<file path="src/rtl/matrix_lc_pkg.sv">
// Shared types and constants for the playfield matrix with in-place line clear.
package matrix_lc_pkg;

  typedef enum logic [1:0] {
    IDLE = 2'd0,
    SCAN = 2'd1,
    FILL = 2'd2,
    DONE = 2'd3
  } matrix_lc_state_e;

  // Colour code of an empty cell; wide enough for any practical cell depth.
  localparam logic [7:0] cell_empty = 8'd0;

endpackage

</file>
<file path="src/rtl/matrix_row_full.sv">
// Combinational full-row detector: a row is full when no cell holds the empty code.
module matrix_row_full
  import matrix_lc_pkg::*;
#(
  parameter int width_p = 10,
  parameter int depth_p = 2
) (
  input  logic [width_p*depth_p-1:0] row,
  output logic                       full
);

  // Any empty cell disqualifies the row.
  always_comb begin
    full = 1'b1;
    for (int i = 0; i < width_p; i++) begin
      if (row[i*depth_p +: depth_p] == cell_empty[depth_p-1:0]) begin
        full = 1'b0;
      end else begin
        full = full;
      end
    end
  end

endmodule

</file>
<file path="src/rtl/matrix_lc.sv">
// Playfield matrix register with row writes and a one-row-per-cycle line-clear pass
// that collapses surviving rows toward the bottom and zero-fills the top.
module matrix_lc
  import matrix_lc_pkg::*;
#(
  parameter int width_p  = 10,
  parameter int height_p = 20,
  parameter int depth_p  = 2
) (
  input  logic                                  clk_i,
  input  logic                                  reset_i,
  input  logic [$clog2(height_p)-1:0]           set_row_addr_i,
  input  logic [width_p*depth_p-1:0]            set_row_data_i,
  input  logic                                  set_v_i,
  output logic                                  set_ready_o,
  input  logic                                  clear_start_i,
  output logic                                  busy_o,
  output logic                                  done_o,
  output logic [$clog2(height_p+1)-1:0]         lines_cleared_o,
  output logic [height_p*width_p*depth_p-1:0]   matrix_o
);

  localparam int row_w = width_p * depth_p;
  localparam int ptr_w = $clog2(height_p);
  localparam int cnt_w = $clog2(height_p + 1);
  localparam logic [ptr_w-1:0] last_row = ptr_w'(height_p - 1);

  logic [height_p-1:0][row_w-1:0] mat;
  matrix_lc_state_e state, state_next;
  logic [ptr_w-1:0] rd_ptr, rd_next;
  logic [ptr_w-1:0] wr_ptr, wr_next;
  logic [cnt_w-1:0] count, count_next;
  logic [cnt_w-1:0] lines_cleared;
  logic             row_we;
  logic [ptr_w-1:0] row_addr;
  logic [row_w-1:0] row_data;
  logic             rd_full;

  matrix_row_full #(
    .width_p(width_p),
    .depth_p(depth_p)
  ) u_row_full (
    .row  (mat[rd_ptr]),
    .full (rd_full)
  );

  // Next-state, pointer and single row-write port selection.
  always_comb begin
    state_next = state;
    rd_next    = rd_ptr;
    wr_next    = wr_ptr;
    count_next = count;
    row_we     = 1'b0;
    row_addr   = wr_ptr;
    row_data   = mat[rd_ptr];
    case (state)
      IDLE: begin
        if (set_v_i && (32'(set_row_addr_i) < height_p)) begin
          row_we   = 1'b1;
          row_addr = set_row_addr_i;
          row_data = set_row_data_i;
        end else begin
          row_we = 1'b0;
        end
        if (clear_start_i) begin
          rd_next    = last_row;
          wr_next    = last_row;
          count_next = '0;
          state_next = SCAN;
        end else begin
          state_next = IDLE;
        end
      end
      SCAN: begin
        // Full rows are skipped; survivors are copied down to wr_ptr.
        if (rd_full) begin
          count_next = count + cnt_w'(1);
        end else begin
          row_we   = 1'b1;
          row_addr = wr_ptr;
          row_data = mat[rd_ptr];
          wr_next  = (wr_ptr != '0) ? wr_ptr - ptr_w'(1) : wr_ptr;
        end
        if (rd_ptr == '0) begin
          state_next = (count_next != '0) ? FILL : DONE;
        end else begin
          rd_next = rd_ptr - ptr_w'(1);
        end
      end
      FILL: begin
        row_we   = 1'b1;
        row_addr = wr_ptr;
        row_data = '0;
        if (wr_ptr == '0) begin
          state_next = DONE;
        end else begin
          wr_next = wr_ptr - ptr_w'(1);
        end
      end
      DONE: begin
        state_next = IDLE;
      end
      default: begin
        state_next = IDLE;
      end
    endcase
  end

  // State, pointers, counters and matrix storage.
  always_ff @(posedge clk_i) begin
    if (reset_i) begin
      state         <= IDLE;
      rd_ptr        <= '0;
      wr_ptr        <= '0;
      count         <= '0;
      lines_cleared <= '0;
      mat           <= '0;
    end else begin
      state  <= state_next;
      rd_ptr <= rd_next;
      wr_ptr <= wr_next;
      count  <= count_next;
      if (row_we) begin
        mat[row_addr] <= row_data;
      end
      if (state == DONE) begin
        lines_cleared <= count;
      end
    end
  end

  assign set_ready_o     = (state == IDLE);
  assign busy_o          = (state == SCAN) || (state == FILL);
  assign done_o          = (state == DONE);
  assign lines_cleared_o = lines_cleared;
  assign matrix_o        = mat;

endmodule

</file>
<file path="config.mk">
export PLATFORM = ihp-sg13g2
export DESIGN_NAME = matrix_lc
export DESIGN_NICKNAME = d
export VERILOG_FILES = /design/src/rtl/matrix_lc_pkg.sv /design/src/rtl/matrix_row_full.sv /design/src/rtl/matrix_lc.sv
export SDC_FILE = /design/constraint.sdc
export NUM_CORES = 1
export LEC_CHECK = 0
export BUFFER_PORTS_ARGS = -buffer_cell sg13g2_buf_4
export CORE_MARGIN = 20
export CORE_UTILIZATION = 30
export DETAILED_ROUTE_END_ITERATION = 10
export PLACE_DENSITY = 0.52
export RECOVER_POWER = 50
export SKIP_LAST_GASP = 1
export SLEW_MARGIN = 20
export SYNTH_ARGS = -nofsm -noshare
export SYNTH_HDL_FRONTEND = slang
export SYNTH_SLANG_ARGS = --single-unit
</file>
<file path="constraint.sdc">
create_clock -name clk_i -period 2.4 [get_ports clk_i]
set_input_delay 0.24 -clock clk_i [delete_from_list [all_inputs] [get_ports clk_i]]
set_output_delay 0.24 -clock clk_i [all_outputs]
set_load 0.01 [all_outputs]
</file>
<file path="ihp-sg13g2_excerpts/config.mk">
# Some lines of ihp-sg13g2/config.mk
# The design's config.mk overrides what is set with ?=.
export DONT_USE_CELLS += \
sg13g2_lgcp_1 \
sg13g2_sighold \
sg13g2_slgcp_1 \
sg13g2_dfrbp_2
export IO_PLACER_V ?= Metal2
export IO_PLACER_H ?= Metal3
export CORE_MARGIN ?= 17.5
export PLACE_DENSITY ?= 0.65
export MIN_ROUTING_LAYER    ?= Metal2
export MAX_ROUTING_LAYER    ?= Metal5
</file>
<file path="ihp-sg13g2_excerpts/tech.lef">
# Some lines of ihp-sg13g2/lef/sg13g2_tech.lef
LAYER Metal1
  TYPE ROUTING ;
  DIRECTION HORIZONTAL ;
  PITCH 0.42 ;
  WIDTH 0.16 ;
END Metal1
LAYER Metal2
  TYPE ROUTING ;
  DIRECTION VERTICAL ;
  PITCH 0.48 ;
  WIDTH 0.20 ;
END Metal2
LAYER Metal3
  TYPE ROUTING ;
  DIRECTION HORIZONTAL ;
  PITCH 0.42 ;
  WIDTH 0.20 ;
END Metal3
LAYER Metal4
  TYPE ROUTING ;
  DIRECTION VERTICAL ;
  PITCH 0.48 ;
  WIDTH 0.20 ;
END Metal4
LAYER Metal5
  TYPE ROUTING ;
  DIRECTION HORIZONTAL ;
  PITCH 0.42 ;
  WIDTH 0.20 ;
END Metal5
# Some lines of ihp-sg13g2/lef/sg13g2_stdcell.lef
SITE CoreSite
  CLASS CORE ;
  SIZE 0.48 BY 3.78 ;
END CoreSite
</file>
<file path="ihp-sg13g2_excerpts/setRC.tcl">
# Some lines of ihp-sg13g2/setRC.tcl
# Resistance in kohm and capacitance in pF, per um of wire. Final timing uses extracted values instead.
set_layer_rc -layer Metal2 -resistance 2.53519E-03 -capacitance 1.69121E-04
set_layer_rc -layer Metal3 -resistance 1.54329E-03 -capacitance 1.82832E-04
set_layer_rc -layer Metal4 -resistance 6.31424E-04 -capacitance 1.66454E-04
set_layer_rc -layer Metal5 -resistance 6.84051E-04 -capacitance 8.57431E-05
set_wire_rc -signal -resistance 2.07259E-03 -capacitance 1.73072E-04
set_wire_rc -clock -resistance 2.48603E-03 -capacitance 1.44812E-04
</file>
<file path="ihp-sg13g2_excerpts/cells.lib">
/* Excerpt of the cell library that the flow read, with its values unchanged. It holds, for a
   selection of cell families, the type with the most total area after synthesis (run 1). It also
   covers part of the worst setup path after synthesis (run 1). Some of that path's arcs have their
   delay table, with only the index points near the path's slews and loads. Of an arc's conditions,
   only those that set its delay on the path are kept. Everything else is left out. */
/* ihp-sg13g2/lib/sg13g2_stdcell_typ_1p20V_25C.lib */
library (sg13g2_stdcell_typ_1p20V_25C) {
  delay_model : table_lookup;
  capacitive_load_unit (1,pf);
  leakage_power_unit : "1pW";
  time_unit : "1ns";
  voltage_unit : "1V";
  input_threshold_pct_fall : 50;
  input_threshold_pct_rise : 50;
  nom_temperature : 25;
  nom_voltage : 1.2;
  output_threshold_pct_fall : 50;
  output_threshold_pct_rise : 50;
  slew_lower_threshold_pct_fall : 20;
  slew_lower_threshold_pct_rise : 20;
  slew_upper_threshold_pct_fall : 80;
  slew_upper_threshold_pct_rise : 80;
  operating_conditions (sg13g2_stdcell_typ_1p20V_25C) {
    process : 1;
    temperature : 25;
    voltage : 1.2;
  }
  lu_table_template (TIMING_DELAY_7x7ds1) {
    variable_1 : input_net_transition;
    variable_2 : total_output_net_capacitance;
  }
  cell (sg13g2_a22oi_1) {
    area : 10.8486;
    pin (Y) {
      direction : "output";
      function : "!((A1*A2)+(B1*B2))";
      timing () {
        related_pin : "A2";
        timing_sense : negative_unate;
        timing_type : combinational;
        when : "(A1 * B1)";
        cell_rise (TIMING_DELAY_7x7ds1) {
          index_1 ("0.0186, 0.0966, 0.174");
          index_2 ("0.001, 0.0234");
          values ( \
            "0.0613914, 0.19217", \
            "0.0914372, 0.225951", \
            "0.110246, 0.254308" \
          );
        }
      }
    }
    pin (A1) {
      direction : "input";
      capacitance : 0.00310361;
    }
    pin (A2) {
      direction : "input";
      capacitance : 0.00309569;
    }
    pin (B1) {
      direction : "input";
      capacitance : 0.00303787;
    }
    pin (B2) {
      direction : "input";
      capacitance : 0.00301539;
    }
  }
  cell (sg13g2_and3_2) {
    area : 12.7008;
    pin (X) {
      direction : "output";
      function : "(A*B*C)";
      timing () {
        related_pin : "A";
        timing_sense : positive_unate;
        timing_type : combinational;
        cell_rise (TIMING_DELAY_7x7ds1) {
          index_1 ("0.0186, 0.0966");
          index_2 ("0.001, 0.0468");
          values ( \
            "0.112059, 0.200639", \
            "0.146686, 0.235933" \
          );
        }
      }
    }
    pin (A) {
      direction : "input";
      capacitance : 0.00255446;
    }
    pin (B) {
      direction : "input";
      capacitance : 0.00252396;
    }
    pin (C) {
      direction : "input";
      capacitance : 0.00252784;
    }
  }
  cell (sg13g2_buf_16) {
    area : 45.36;
    cell_leakage_power : 1385.39;
    pin (X) {
      direction : "output";
      function : "A";
    }
    pin (A) {
      direction : "input";
      capacitance : 0.0170499;
    }
  }
  cell (sg13g2_buf_8) {
    area : 23.5872;
    pin (X) {
      direction : "output";
      function : "A";
      timing () {
        related_pin : "A";
        timing_sense : positive_unate;
        timing_type : combinational;
        cell_fall (TIMING_DELAY_7x7ds1) {
          index_1 ("0.0186, 0.0966");
          index_2 ("0.001, 0.1872");
          values ( \
            "0.0630408, 0.128584", \
            "0.100198, 0.166951" \
          );
        }
      }
    }
    pin (A) {
      direction : "input";
      capacitance : 0.00856578;
    }
  }
  cell (sg13g2_dfrbpq_1) {
    area : 48.9888;
    cell_leakage_power : 510.516;
    pin (Q) {
      direction : "output";
      function : "IQ";
      timing () {
        related_pin : "CLK";
        timing_sense : non_unate;
        timing_type : rising_edge;
        cell_rise (TIMING_DELAY_7x7ds1) {
          index_1 ("0.0186, 0.0966");
          index_2 ("0.001, 0.0234, 0.039");
          values ( \
            "0.156312, 0.221556, 0.264872", \
            "0.193883, 0.259702, 0.303134" \
          );
        }
      }
    }
    pin (CLK) {
      direction : "input";
      capacitance : 0.00276968;
    }
    pin (D) {
      direction : "input";
      capacitance : 0.00141962;
    }
    pin (RESET_B) {
      direction : "input";
      capacitance : 0.00508666;
    }
    ff (IQ,IQN) {
      clear : "RESET_B'";
      clocked_on : "CLK";
      next_state : "D";
    }
  }
  cell (sg13g2_mux2_1) {
    area : 18.144;
    cell_leakage_power : 246.339;
    pin (X) {
      direction : "output";
      function : "(!S*A0)+(S*A1)";
      timing () {
        related_pin : "A1";
        timing_sense : positive_unate;
        timing_type : combinational;
        cell_fall (TIMING_DELAY_7x7ds1) {
          index_1 ("0.0186, 0.0966, 0.174");
          index_2 ("0.001, 0.0234");
          values ( \
            "0.0969935, 0.171768", \
            "0.128675, 0.204437", \
            "0.152699, 0.230586" \
          );
        }
      }
    }
    pin (A0) {
      direction : "input";
      capacitance : 0.00278055;
    }
    pin (A1) {
      direction : "input";
      capacitance : 0.00288461;
    }
    pin (S) {
      direction : "input";
      capacitance : 0.00505031;
    }
  }
  cell (sg13g2_nand2_1) {
    area : 7.2576;
    cell_leakage_power : 81.2456;
    pin (Y) {
      direction : "output";
      function : "!(A*B)";
    }
    pin (A) {
      direction : "input";
      capacitance : 0.00288593;
    }
    pin (B) {
      direction : "input";
      capacitance : 0.00297812;
    }
  }
  cell (sg13g2_nor2b_1) {
    area : 9.072;
    cell_leakage_power : 130.258;
    pin (Y) {
      direction : "output";
      function : "!(A+!B_N)";
    }
    pin (A) {
      direction : "input";
      capacitance : 0.00292348;
    }
    pin (B_N) {
      direction : "input";
      capacitance : 0.00226593;
    }
  }
  cell (sg13g2_nor3_2) {
    area : 16.3296;
    pin (Y) {
      direction : "output";
      function : "!(A+B+C)";
      timing () {
        related_pin : "C";
        timing_sense : negative_unate;
        timing_type : combinational;
        cell_fall (TIMING_DELAY_7x7ds1) {
          index_1 ("0.0186, 0.0966");
          index_2 ("0.001, 0.0468");
          values ( \
            "0.0219158, 0.0750388", \
            "0.0433905, 0.121461" \
          );
        }
      }
    }
    pin (A) {
      direction : "input";
      capacitance : 0.00575969;
    }
    pin (B) {
      direction : "input";
      capacitance : 0.0057518;
    }
    pin (C) {
      direction : "input";
      capacitance : 0.00557185;
    }
  }
}
</file>
Use of the excerpt's cells after synthesis (run 1) --
Cells by type:
- dfrbpq_1 | count 422, area of all instances 20673.3 sq um
- mux2_1 | count 470, area of all instances 8527.7 sq um
- nor2b_1 | count 411, area of all instances 3728.6 sq um
- buf_16 | count 59, area of all instances 2676.2 sq um
- buf_8 | count 25, area of all instances 589.7 sq um
- nand2_1 | count 45, area of all instances 326.6 sq um
- a22oi_1 | count 19, area of all instances 206.1 sq um
- and3_2 | count 12, area of all instances 152.4 sq um
- nor3_2 | count 6, area of all instances 98.0 sq um
- other types (29) | count 483, area of all instances 6807.6 sq um
- all cells | count 1952, area of all instances 43786.2 sq um

Cell delays on the worst setup path before layout (run 1) --
No wires, ideal clock.
Start of the path: path type register -> register, clock arrival at the launching flip-flop 0.0000 ns
Arcs:
- dfrbpq_1 | timing arc CLK -> Q, transitions rise -> rise, input slew 0.0000 ns, fanout 1, output load 0.0173 pF, arc delay 0.1948 ns, output arrival 0.1948 ns
- buf_16 | timing arc A -> X, transitions rise -> rise, input slew 0.0798 ns, fanout 7, output load 0.0764 pF, arc delay 0.1007 ns, output arrival 0.2955 ns
- buf_16 | timing arc A -> X, transitions rise -> rise, input slew 0.0353 ns, fanout 10, output load 0.0922 pF, arc delay 0.0822 ns, output arrival 0.3776 ns
- buf_16 | timing arc A -> X, transitions rise -> rise, input slew 0.0373 ns, fanout 10, output load 0.0983 pF, arc delay 0.0843 ns, output arrival 0.4620 ns
- mux4_1 | timing arc S0 -> X, transitions rise -> fall, input slew 0.0388 ns, fanout 1, output load 0.0028 pF, arc delay 0.2118 ns, output arrival 0.6737 ns
- mux2_1 | timing arc A1 -> X, transitions fall -> fall, input slew 0.0380 ns, fanout 1, output load 0.0030 pF, arc delay 0.1117 ns, output arrival 0.7855 ns
- a22oi_1 | timing arc A2 -> Y, transitions fall -> rise, input slew 0.0358 ns, fanout 1, output load 0.0060 pF, arc delay 0.0971 ns, output arrival 0.8826 ns
- nand2_2 | timing arc B -> Y, transitions rise -> fall, input slew 0.0916 ns, fanout 2, output load 0.0061 pF, arc delay 0.0683 ns, output arrival 0.9509 ns
- o21ai_1 | timing arc A2 -> Y, transitions fall -> rise, input slew 0.0382 ns, fanout 1, output load 0.0057 pF, arc delay 0.0996 ns, output arrival 1.0505 ns
- nor3_2 | timing arc C -> Y, transitions rise -> fall, input slew 0.0951 ns, fanout 1, output load 0.0084 pF, arc delay 0.0556 ns, output arrival 1.1061 ns
- buf_8 | timing arc A -> X, transitions fall -> fall, input slew 0.0362 ns, fanout 8, output load 0.0261 pF, arc delay 0.0803 ns, output arrival 1.1864 ns
- o21ai_1 | timing arc A2 -> Y, transitions fall -> rise, input slew 0.0259 ns, fanout 2, output load 0.0174 pF, arc delay 0.1774 ns, output arrival 1.3638 ns
- buf_8 | timing arc A -> X, transitions rise -> rise, input slew 0.2052 ns, fanout 10, output load 0.0292 pF, arc delay 0.1370 ns, output arrival 1.5008 ns
- and3_2 | timing arc A -> X, transitions rise -> rise, input slew 0.0365 ns, fanout 1, output load 0.0087 pF, arc delay 0.1349 ns, output arrival 1.6357 ns
- buf_8 | timing arc A -> X, transitions rise -> rise, input slew 0.0458 ns, fanout 2, output load 0.0347 pF, arc delay 0.0823 ns, output arrival 1.7180 ns
- buf_16 | timing arc A -> X, transitions rise -> rise, input slew 0.0318 ns, fanout 10, output load 0.0510 pF, arc delay 0.0723 ns, output arrival 1.7903 ns
- mux2_1 | timing arc S -> X, transitions rise -> fall, input slew 0.0272 ns, fanout 1, output load 0.0014 pF, arc delay 0.1435 ns, output arrival 1.9338 ns
At the end point: arrival 1.9338 ns, required time 2.2777 ns, path slack 0.3439 ns

==> run metrics, run 1 <==
Via density 5.63; Setup CP Type flop to flop; Cell Rows 100; reg2reg path depth 16; GPL Wtd Cong 0.555; port bufs 436; post-synthesis sequential area ratio 47.2%; Total GRT Usage 9.07%; failing checks setup timing; WL Metal4 2470 um; PwrDens 333 nW/um2; CP required 2.58 ns; clk_skew 0.00827 ns; RSZ-0062 raised after global routing true; Top Metal Used Metal5; Die Height 422 um; WL/cell 41.9 um; die area 178000 um2; Max VDD drop 3300 uV; # IOs 437; routed length on Metal3 61500 um; Pwr Total 18700 uW; crit path setup slack, layout -0.128 ns; Cells after Synth 1952; Critical Path Max Stage Delay 0.25 ns; CP max stage cell mux4_1; hold depth 3; Antenna Nets Post-Route 0; number of clock sinks 422; clk buf depth 3; global-route wire length before repair 175000 um; # Taps 0; Hold Path Class primary input to flop; Starting Density 30.4%; clock root cell buf_16; hold_buf cts 0; CP Launch Type flop; Synth cell types 38; CTS buffer count 62; # diodes 0; fin. max-slew vios 0; most frequent CP cell buf_8; drt drc 0; CTS tree built; Register Area 20700 um2; FMAX 396 MHz; crit end category flop; pin count of the biggest net entering global routing 9; Slew @ Worst Pin 0.391 ns; worst path arrival time 2.71 ns; Max Cap Viol 0; YS warnings 1; Synth-to-Final Area Change 28.1%; die width 422 um; period utilization 105%; RR Startpoint rd_ptr[2]; syn_area_per_cell 22.4 um2; final core utilization 38.9%; Primary FF master, synth dfrbpq_1; share of cells above drive strength 1 16.9%; Detailed Route WL 128000 um; Starting DRT DRC Count 850; vias in the first global route 18500; initial antenna violation count 0; Hold Fails Final Rpt 0; total core area 144000 um2; worst skew pair latency 0.30 ns; outcome finished, violations left; via count 17200; max-fanout violation count 0; H-tree depth 3; Pre-Repair DR Iteration Count 5; CP max FO 8; Max transition margin 84.4%; worst setup path startpoint rd_ptr[2]; hpwl dp 105000 um; FILL cells 8828; hold wc startpoint clear_start_i; multi-input gate area in the final layout 18700 um2; synthesized area 43800 um2; Static Leakage 5.91 uW; cells along the critical path buf_8 -> buf_8 -> mux2_1 -> mux4_1 -> a21o_1 -> nor3_1 -> buf_2 -> or4_2 -> nor3_2 -> o21ai_1 -> buf_4 -> buf_8 -> nand4_1 -> buf_4 -> buf_1 -> mux2_1; grt ovf 0; min cycle time layout 2.53 ns; Yosys reg bits 422; final setup fails 389; Routed Metal2 length 63300 um; clock-pin slew on the worst setup and hold paths 0.03 ns; post-route setup TNS -30.60 ns; Layout Nets 3078
-- flip-flops by register name, indices dropped and copies added (netlist names) --
register         flops
count                5
wr_ptr               5
lines_cleared_o      5
rd_ptr               5
matrix_o           400
state                2
-- synthesized netlist by cell type, types with 9 or more instances --
cell type | number | area share [%]
mux2_1 | 470 | 19
dfrbpq_1 | 422 | 47
nor2b_1 | 411 | 8.5
buf_1 | 111 | 1.8
mux4_1 | 82 | 7.1
nor2_1 | 75 | 1.2
buf_16 | 59 | 6.1
nand2_1 | 45 | 0.75
a21oi_1 | 26 | 0.54
buf_8 | 25 | 1.3
o21ai_1 | 24 | 0.50
nor3_1 | 23 | 0.48
a22oi_1 | 19 | 0.47
buf_4 | 17 | 0.56
a21o_1 | 14 | 0.41
nand3_1 | 14 | 0.29
and3_2 | 12 | 0.35
a221oi_1 | 10 | 0.33
buf_2 | 10 | 0.21
nand3b_1 | 10 | 0.29
inv_1 | 9 | 0.11
-- placed cells by master (no fill, tap or decap), types with 4 or more instances in the layout --
master and instances:
a21o_1 13, a21oi_1 26, a221oi_1 10, a22oi_1 19
and2_1 7, and3_1 4, and3_2 12, buf_1 368
buf_16 91, buf_2 48, buf_4 256, buf_8 77
dfrbpq_1 420, dlygate4sd2_1 59, inv_1 9, mux2_1 468
mux4_1 82, nand2_1 45, nand2b_1 6, nand3_1 14
nand3b_1 10, nand4_1 7, nor2_1 75, nor2b_1 410
nor3_1 20, nor3_2 9, nor4_1 5, nor4_2 7
o21ai_1 24, or4_1 4, tiehi 422
-- cells by family after synthesis --
kind of cell / synth area share, %
mux: 26.6
compound gates: 2.24
flops: 47.2
simple gates: 13.7
buf+inv: 10.2
other cells: 0.0166
-- path summary, 6_finish.rpt --
check                  endpoint  slack [ns]
max               matrix_o[340]       -0.13
min                   wr_ptr[2]        0.25
max reg2reg       matrix_o[340]       -0.13
min reg2reg  lines_cleared_o[0]        0.30
-- metrics by stage --
step,std cells,setup WS (ns),hold slack (ns),area [um2]
2_1_floorplan,2373,0.344,0.303,46800
4_1_cts,3040,-0.160,0.195,57100
6_report,3051,-0.128,0.255,56100
3_3_place_gp,2951,-0.439,0.293,53500
5_1_grt,3051,-0.296,0.211,56100
3_5_place_dp,2951,-0.413,0.304,53500
-- layer usage --
metal,vias to the layer above,GRT usage (%)
Metal5,-,0.0324
Metal4,15,0.307
Metal3,267,16.0
Metal2,7933,20.4
Metal1,8961,-
-- repair_timing --
action | 4_1_cts | 5_1_grt
setup buffers | 25 | 12
endpoints found under the setup margin | 404 | 411
pin swaps | 6 | 2
resized for setup | 42 | 7
hold endpoints to repair | 0 | 0
-- power by group --
| group | internal, uW | switching (uW) |
|---|---|---|
| Combinational | 1550 | 1270 |
| Sequential | 9660 | 73.5 |
| Clock | 3940 | 2190 |
| Total | 15200 | 3530 |
-- critical path: cells and delay by family (launching register included) --
kind,cells,cell delay [ns]
buf+inv,7,0.88
mux,3,0.54
simple gates,4,0.47
compound gates,2,0.29
flops,1,0.23
-- cell type report --
cell class	count	area share (%)
sequential	422	36.8
multi-input combinational	1297	33.3
timing repair buffer	834	19.0
tie	422	5.46
clock buffer	65	5.25
inverter	10	0.107
clock inverter	1	0.0129
Power figures use the tool's default switching activity.
==> run 2: changes to the inputs <==
- ABC_AREA: not set -> 0
- RECOVER_POWER: 50 -> 100
- clock period: 2.4 -> 2.8 ns (I/O delays scaled with it)
==> run metrics, run 2 (synthesized netlist as in run 1, its figures left out) <==
post-route insts no fill 2970 (-2.7%); H-tree depth 3 (unchanged); clock-pin slew on the worst setup and hold paths 0.03 ns (about the same); crit path setup slack, layout 0.156 ns (+0.284 ns); Detailed Route WL 127000 um (-0.38%); Layout Nets 2997 (-2.6%); pre-CTS WS -0.277 ns (+0.136 ns); worst path arrival time 2.82 ns (+0.11 ns); Antenna Nets Post-Route 0 (unchanged); CP Launch Type flop; Hold Fails Final Rpt 0 (unchanged); # IOs 437 (unchanged); CTS tree built; initial antenna violation count 0 (unchanged); outcome completed; global-route wire length before repair 175000 um (-0.43%); final core utilization 36.7% (-2.2 points); drt drc 0 (unchanged); # diodes 0 (unchanged); Setup CP Type flop to flop; Synth-to-Final Area Change 20.9%; crit end category flop; CP required 2.97 ns (+0.39 ns); Starting DRT DRC Count 786 (-7.5%); via count 17100 (-0.24%); Max Cap Viol 0 (unchanged); Fin Hold WS 0.190 ns (-0.0648 ns); final setup fails 0 (-100%); Cell Rows 100 (unchanged); share of cells above drive strength 1 8.62% (-8.3 points); period utilization 94.4% (-11 points); number of clock sinks 422 (unchanged); clk buf depth 3 (unchanged); PwrDens 297 nW/um2 (-11%); min cycle time layout 2.64 ns (+0.116 ns); grt ovf 0 (unchanged); placed insts 2877 (-2.5%); most frequent cells in the layout 470 x mux2_1, 470 x buf_1, 422 x tiehi; Max transition margin 81.0% (-3.5 points); CP max FO 8 (unchanged); Via density 5.77 (+2.5%); max reg flops 400 (unchanged); Pwr Total 15700 uW (-16%); FMAX 378 MHz (-4.4%); total core area 144000 um2 (unchanged); Hold Path Class primary input to flop; worst skew pair latency 0.30 ns (about the same); hold_buf cts 0 (unchanged); hpwl dp 105000 um (-0.43%); WL/cell 42.9 um (+2.3%); die width 422 um (unchanged); pin count of the biggest net entering global routing 9 (unchanged); max-fanout violation count 0 (unchanged); die area 178000 um2 (unchanged); Total GRT Usage 9.04% (-0.035 points); Starting Density 30.4% (unchanged); Die Height 422 um (unchanged); CTS buffer count 62 (unchanged); Pre-Repair DR Iteration Count 5 (unchanged); vias in the first global route 18400 (-0.64%); Static Leakage 5.98 uW (+1.3%); fin. max-slew vios 0 (unchanged); clock root cell buf_16; clk_skew 0.00914 ns (+0.000872 ns); port bufs 436 (unchanged); GPL Wtd Cong 0.552 (-0.63%); # Taps 0 (unchanged); Slew @ Worst Pin 0.477 ns (+0.0870 ns); Max VDD drop 3860 uV (+17%)
## run 2: cell count changes in the layout (fill, tap and decap cells not counted), sizes merged
| cell | previous run | this run |
|---|---|---|
| buf | 840 | 689 |
| dlygate4sd2 | 59 | 129 |
## run 2: area by class of cell
cell class | instances | area, um2
multi-input cells | 1297 | 18700
fillers | 9085 | 91300
inverters | 10 | 59.9
repair buffers | 753 | 7540
flip-flops and latches | 422 | 20700
clock inverters | 1 | 7.26
clock buffers | 65 | 2950
tie cells | 422 | 3060
## run 2: critical path, stage by stage (launching register included)
cell and delay [ns]:
dfrbpq_2 0.23, buf_8 0.12, buf_8 0.10, buf_2 0.16, mux4_1 0.23, nor3_2 0.11
nor3_1 0.06, nor4_2 0.24, buf_1 0.12, or4_2 0.10, nor3_2 0.04, o21ai_1 0.13
buf_8 0.13, buf_1 0.14, and3_2 0.29, buf_8 0.16, mux2_1 0.16
## run 2: stage by stage
| stage | cell area, um2 | TNS, ns |
|---|---|---|
| after global routing | 52900 | -0.00186 |
| after CTS | 54900 | 0 |
| after detailed placement | 51800 | -33.37 |
| after global placement | 51800 | -44.61 |
| final | 52900 | 0 |
| after floorplan | 46800 | 0 |
## run 2: report_power, final
part	switching (uW)	internal [uW]	total [uW]
Clock	1890	3370	5270
Sequential	61.7	8280	8340
Combinational	1020	1090	2110
## run 2: worst paths after layout
kind / start / end / slack, ns / cells after the start
setup / recovery: rd_ptr[2] / matrix_o[137] / 0.16 / 16
hold / removal: reset_i / wr_ptr[3] / 0.19 / 2
setup reg to reg: rd_ptr[2] / matrix_o[137] / 0.16 / 16
hold reg to reg: lines_cleared_o[3] / lines_cleared_o[3] / 0.30 / 2
## run 2: what timing repair did
| action | 4_1_cts | 5_1_grt |
|---|---|---|
| endpoints found under the setup margin | 350 | 254 |
| pin swaps | 0 | 9 |
| resized for setup | 1 | 15 |
| setup buffers | 8 | 19 |
## run 2: metal layers
metal / track usage [%] / up-vias / wire, um
Metal1: - / 8802 / -
Metal2: 20.4 / 8076 / 63300
Metal3: 16.0 / 252 / 61800
Metal4: 0.220 / 4 / 2280
Metal5: 0 / - / 11
==> run 3: changes to the inputs <==
- clock period: 2.8 -> 3 ns (I/O delays scaled with it)
==> run metrics, run 3 (synthesized netlist as in run 1, its figures left out) <==
drt drc 0 (unchanged); # diodes 0 (unchanged); CP required 3.18 ns (+0.21 ns); Detailed Route WL 127000 um (about the same); CTS tree built; Via density 5.77 (about the same); clk buf depth 3 (unchanged); CP max stage cell a221oi_1; fin. max-slew vios 0 (unchanged); cells along the critical path buf_8 -> buf_8 -> buf_8 -> mux4_1 -> mux2_2 -> a221oi_1 -> and4_2 -> or4_2 -> nor3_2 -> o21ai_1 -> buf_2 -> buf_1 -> nand3b_1 -> buf_4 -> buf_1 -> mux2_1; Max transition margin 74.7% (-6.2 points); Routed Metal2 length 62100 um (-1.8%); WP buf/inv 7 (unchanged); routed length on Metal3 63100 um (+2.1%); FMAX 347 MHz (-8.3%); Cell Rows 100 (unchanged); max reg flops 400 (unchanged); H-tree depth 3 (unchanged); most frequent CP cell buf_8; Register Area 20700 um2 (about the same); via count 17000 (-0.53%); clock-pin slew on the worst setup and hold paths 0.03 ns (about the same); initial antenna violation count 0 (unchanged); CP Launch Type flop; CTS buffer count 62 (unchanged); hold depth 3 (+1); Pre-Repair DR Iteration Count 5 (unchanged); global-route wire length before repair 174000 um (-0.19%); most frequent cells in the layout 470 x buf_1, 469 x mux2_1, 422 x tiehi; worst path arrival time 3.06 ns (+0.24 ns); Max VDD drop 6670 uV (+73%); RSZ-0062 raised after global routing true; WL Metal4 1980 um (-13%); outcome completed; die area 178000 um2 (unchanged); FILL cells 9076 (-0.099%); multi-input gate area in the final layout 18600 um2 (about the same); Layout Nets 2981 (-0.53%); PwrDens 278 nW/um2 (-6.5%); pin count of the biggest net entering global routing 9 (unchanged); Antenna Nets Post-Route 0 (unchanged); Top Metal Used Metal5; Starting Density 30.4% (unchanged); final setup fails 0 (unchanged); hpwl dp 104000 um (-0.76%); Max Cap Viol 0 (unchanged); # IOs 437 (unchanged); hold wc startpoint reset_i; number of clock sinks 422 (unchanged); WL/cell 43.1 um (+0.47%); grt ovf 0 (unchanged); Starting DRT DRC Count 845 (+7.5%); period utilization 96.1% (+1.6 points); Total GRT Usage 9.05% (about the same); Critical Path Max Stage Delay 0.35 ns (+0.06 ns); CP max FO 8 (unchanged); Slew @ Worst Pin 0.634 ns (+0.156 ns); Die Height 422 um (unchanged); port bufs 436 (unchanged); # Taps 0 (unchanged); total core area 144000 um2 (unchanged); RR Startpoint rd_ptr[0]; vias in the first global route 18300 (-0.33%); most common cell after layout, fill and taps aside buf_1; critical path's top delay family buffers and inverters; Synth-to-Final Area Change 20.4%; GPL Wtd Cong 0.550 (-0.31%); clk_skew 0.00743 ns (-0.00172 ns); Setup CP Type flop to flop; Hold Path Class primary input to flop; worst skew pair latency 0.30 ns (about the same); post-route setup TNS 0 ns (unchanged); max-fanout violation count 0 (unchanged); reg2reg path depth 16 (unchanged); crit end category flop; Hold Fails Final Rpt 0 (unchanged); share of cells above drive strength 1 8.02% (-0.60 points); Worst R2R End matrix_o[300]; min cycle time layout 2.88 ns (+0.238 ns); register-to-register setup slack 0.12 ns (-0.04 ns); sink of the worst hold path matrix_o[189]; clock root cell buf_16; Pwr Total 14600 uW (-6.9%); Static Leakage 6.00 uW (+0.26%); die width 422 um (unchanged)
## run 3: metrics by stage
step / instance area [um2] / util, % / hold WS, ns / setup slack, ns / std cells
2_1_floorplan: 46800 / - / 0.303 / 0.944 / 2373
3_3_place_gp: 51200 / 35.5 / 0.297 / -0.316 / 2843
3_5_place_dp: 51200 / 35.5 / 0.301 / -0.323 / 2843
4_1_cts: 54400 / 37.7 / 0.227 / 0.00364 / 2926
5_1_grt: 52700 / 36.5 / 0.242 / -0.0197 / 2954
6_report: 52700 / 36.5 / 0.293 / 0.118 / 2954
## run 3: where the power goes
| group | switching [uW] | internal, uW | total, uW |
|---|---|---|---|
| Combinational | 961 | 972 | 1930 |
| Clock | 1770 | 3150 | 4920 |
| Sequential | 54.8 | 7730 | 7780 |
## run 3: worst max path at each step
stage	start	to	cells past startpoint
global placement	rd_ptr[0]	matrix_o[379]	16
global route	rd_ptr[0]	matrix_o[300]	16
detailed placement	rd_ptr[0]	matrix_o[286]	15
CTS	rd_ptr[0]	matrix_o[33]	15
floorplan	rd_ptr[0]	matrix_o[120]	16
finish	rd_ptr[0]	matrix_o[300]	16
## run 3: worst register-to-register path: cells and delay by family (launching register included)
family                 cells  stage delay (ns)
and+or+nand+nor            4             0.64
AOI/OAI and AO/OA          2             0.47
buffers and inverters      7             0.87
DFF                        1             0.22
muxes                      3             0.57
## run 3: metal layers
layer	global-route usage (%)	vias up
Metal1	-	8755
Metal2	20.1	8055
Metal3	16.2	231
Metal4	0.246	2
Metal5	0	-
## run 3: layout make-up
class	instances	share of cell area, %
Tie cell	422	5.81
Clock inverter	1	0.0138
Clock buffer	65	5.59
Sequential cell	422	39.2
Timing Repair Buffer	737	13.9
Multi-Input combinational cell	1297	35.4
Inverter	10	0.114
## run 3: timing repair
action | in CTS | in global routing
pin swaps | 3 | 3
endpoints found under the setup margin | 388 | 354
setup buffers | 17 | 29
hold buffers | 0 | 0
gates resized for setup | 16 | 19
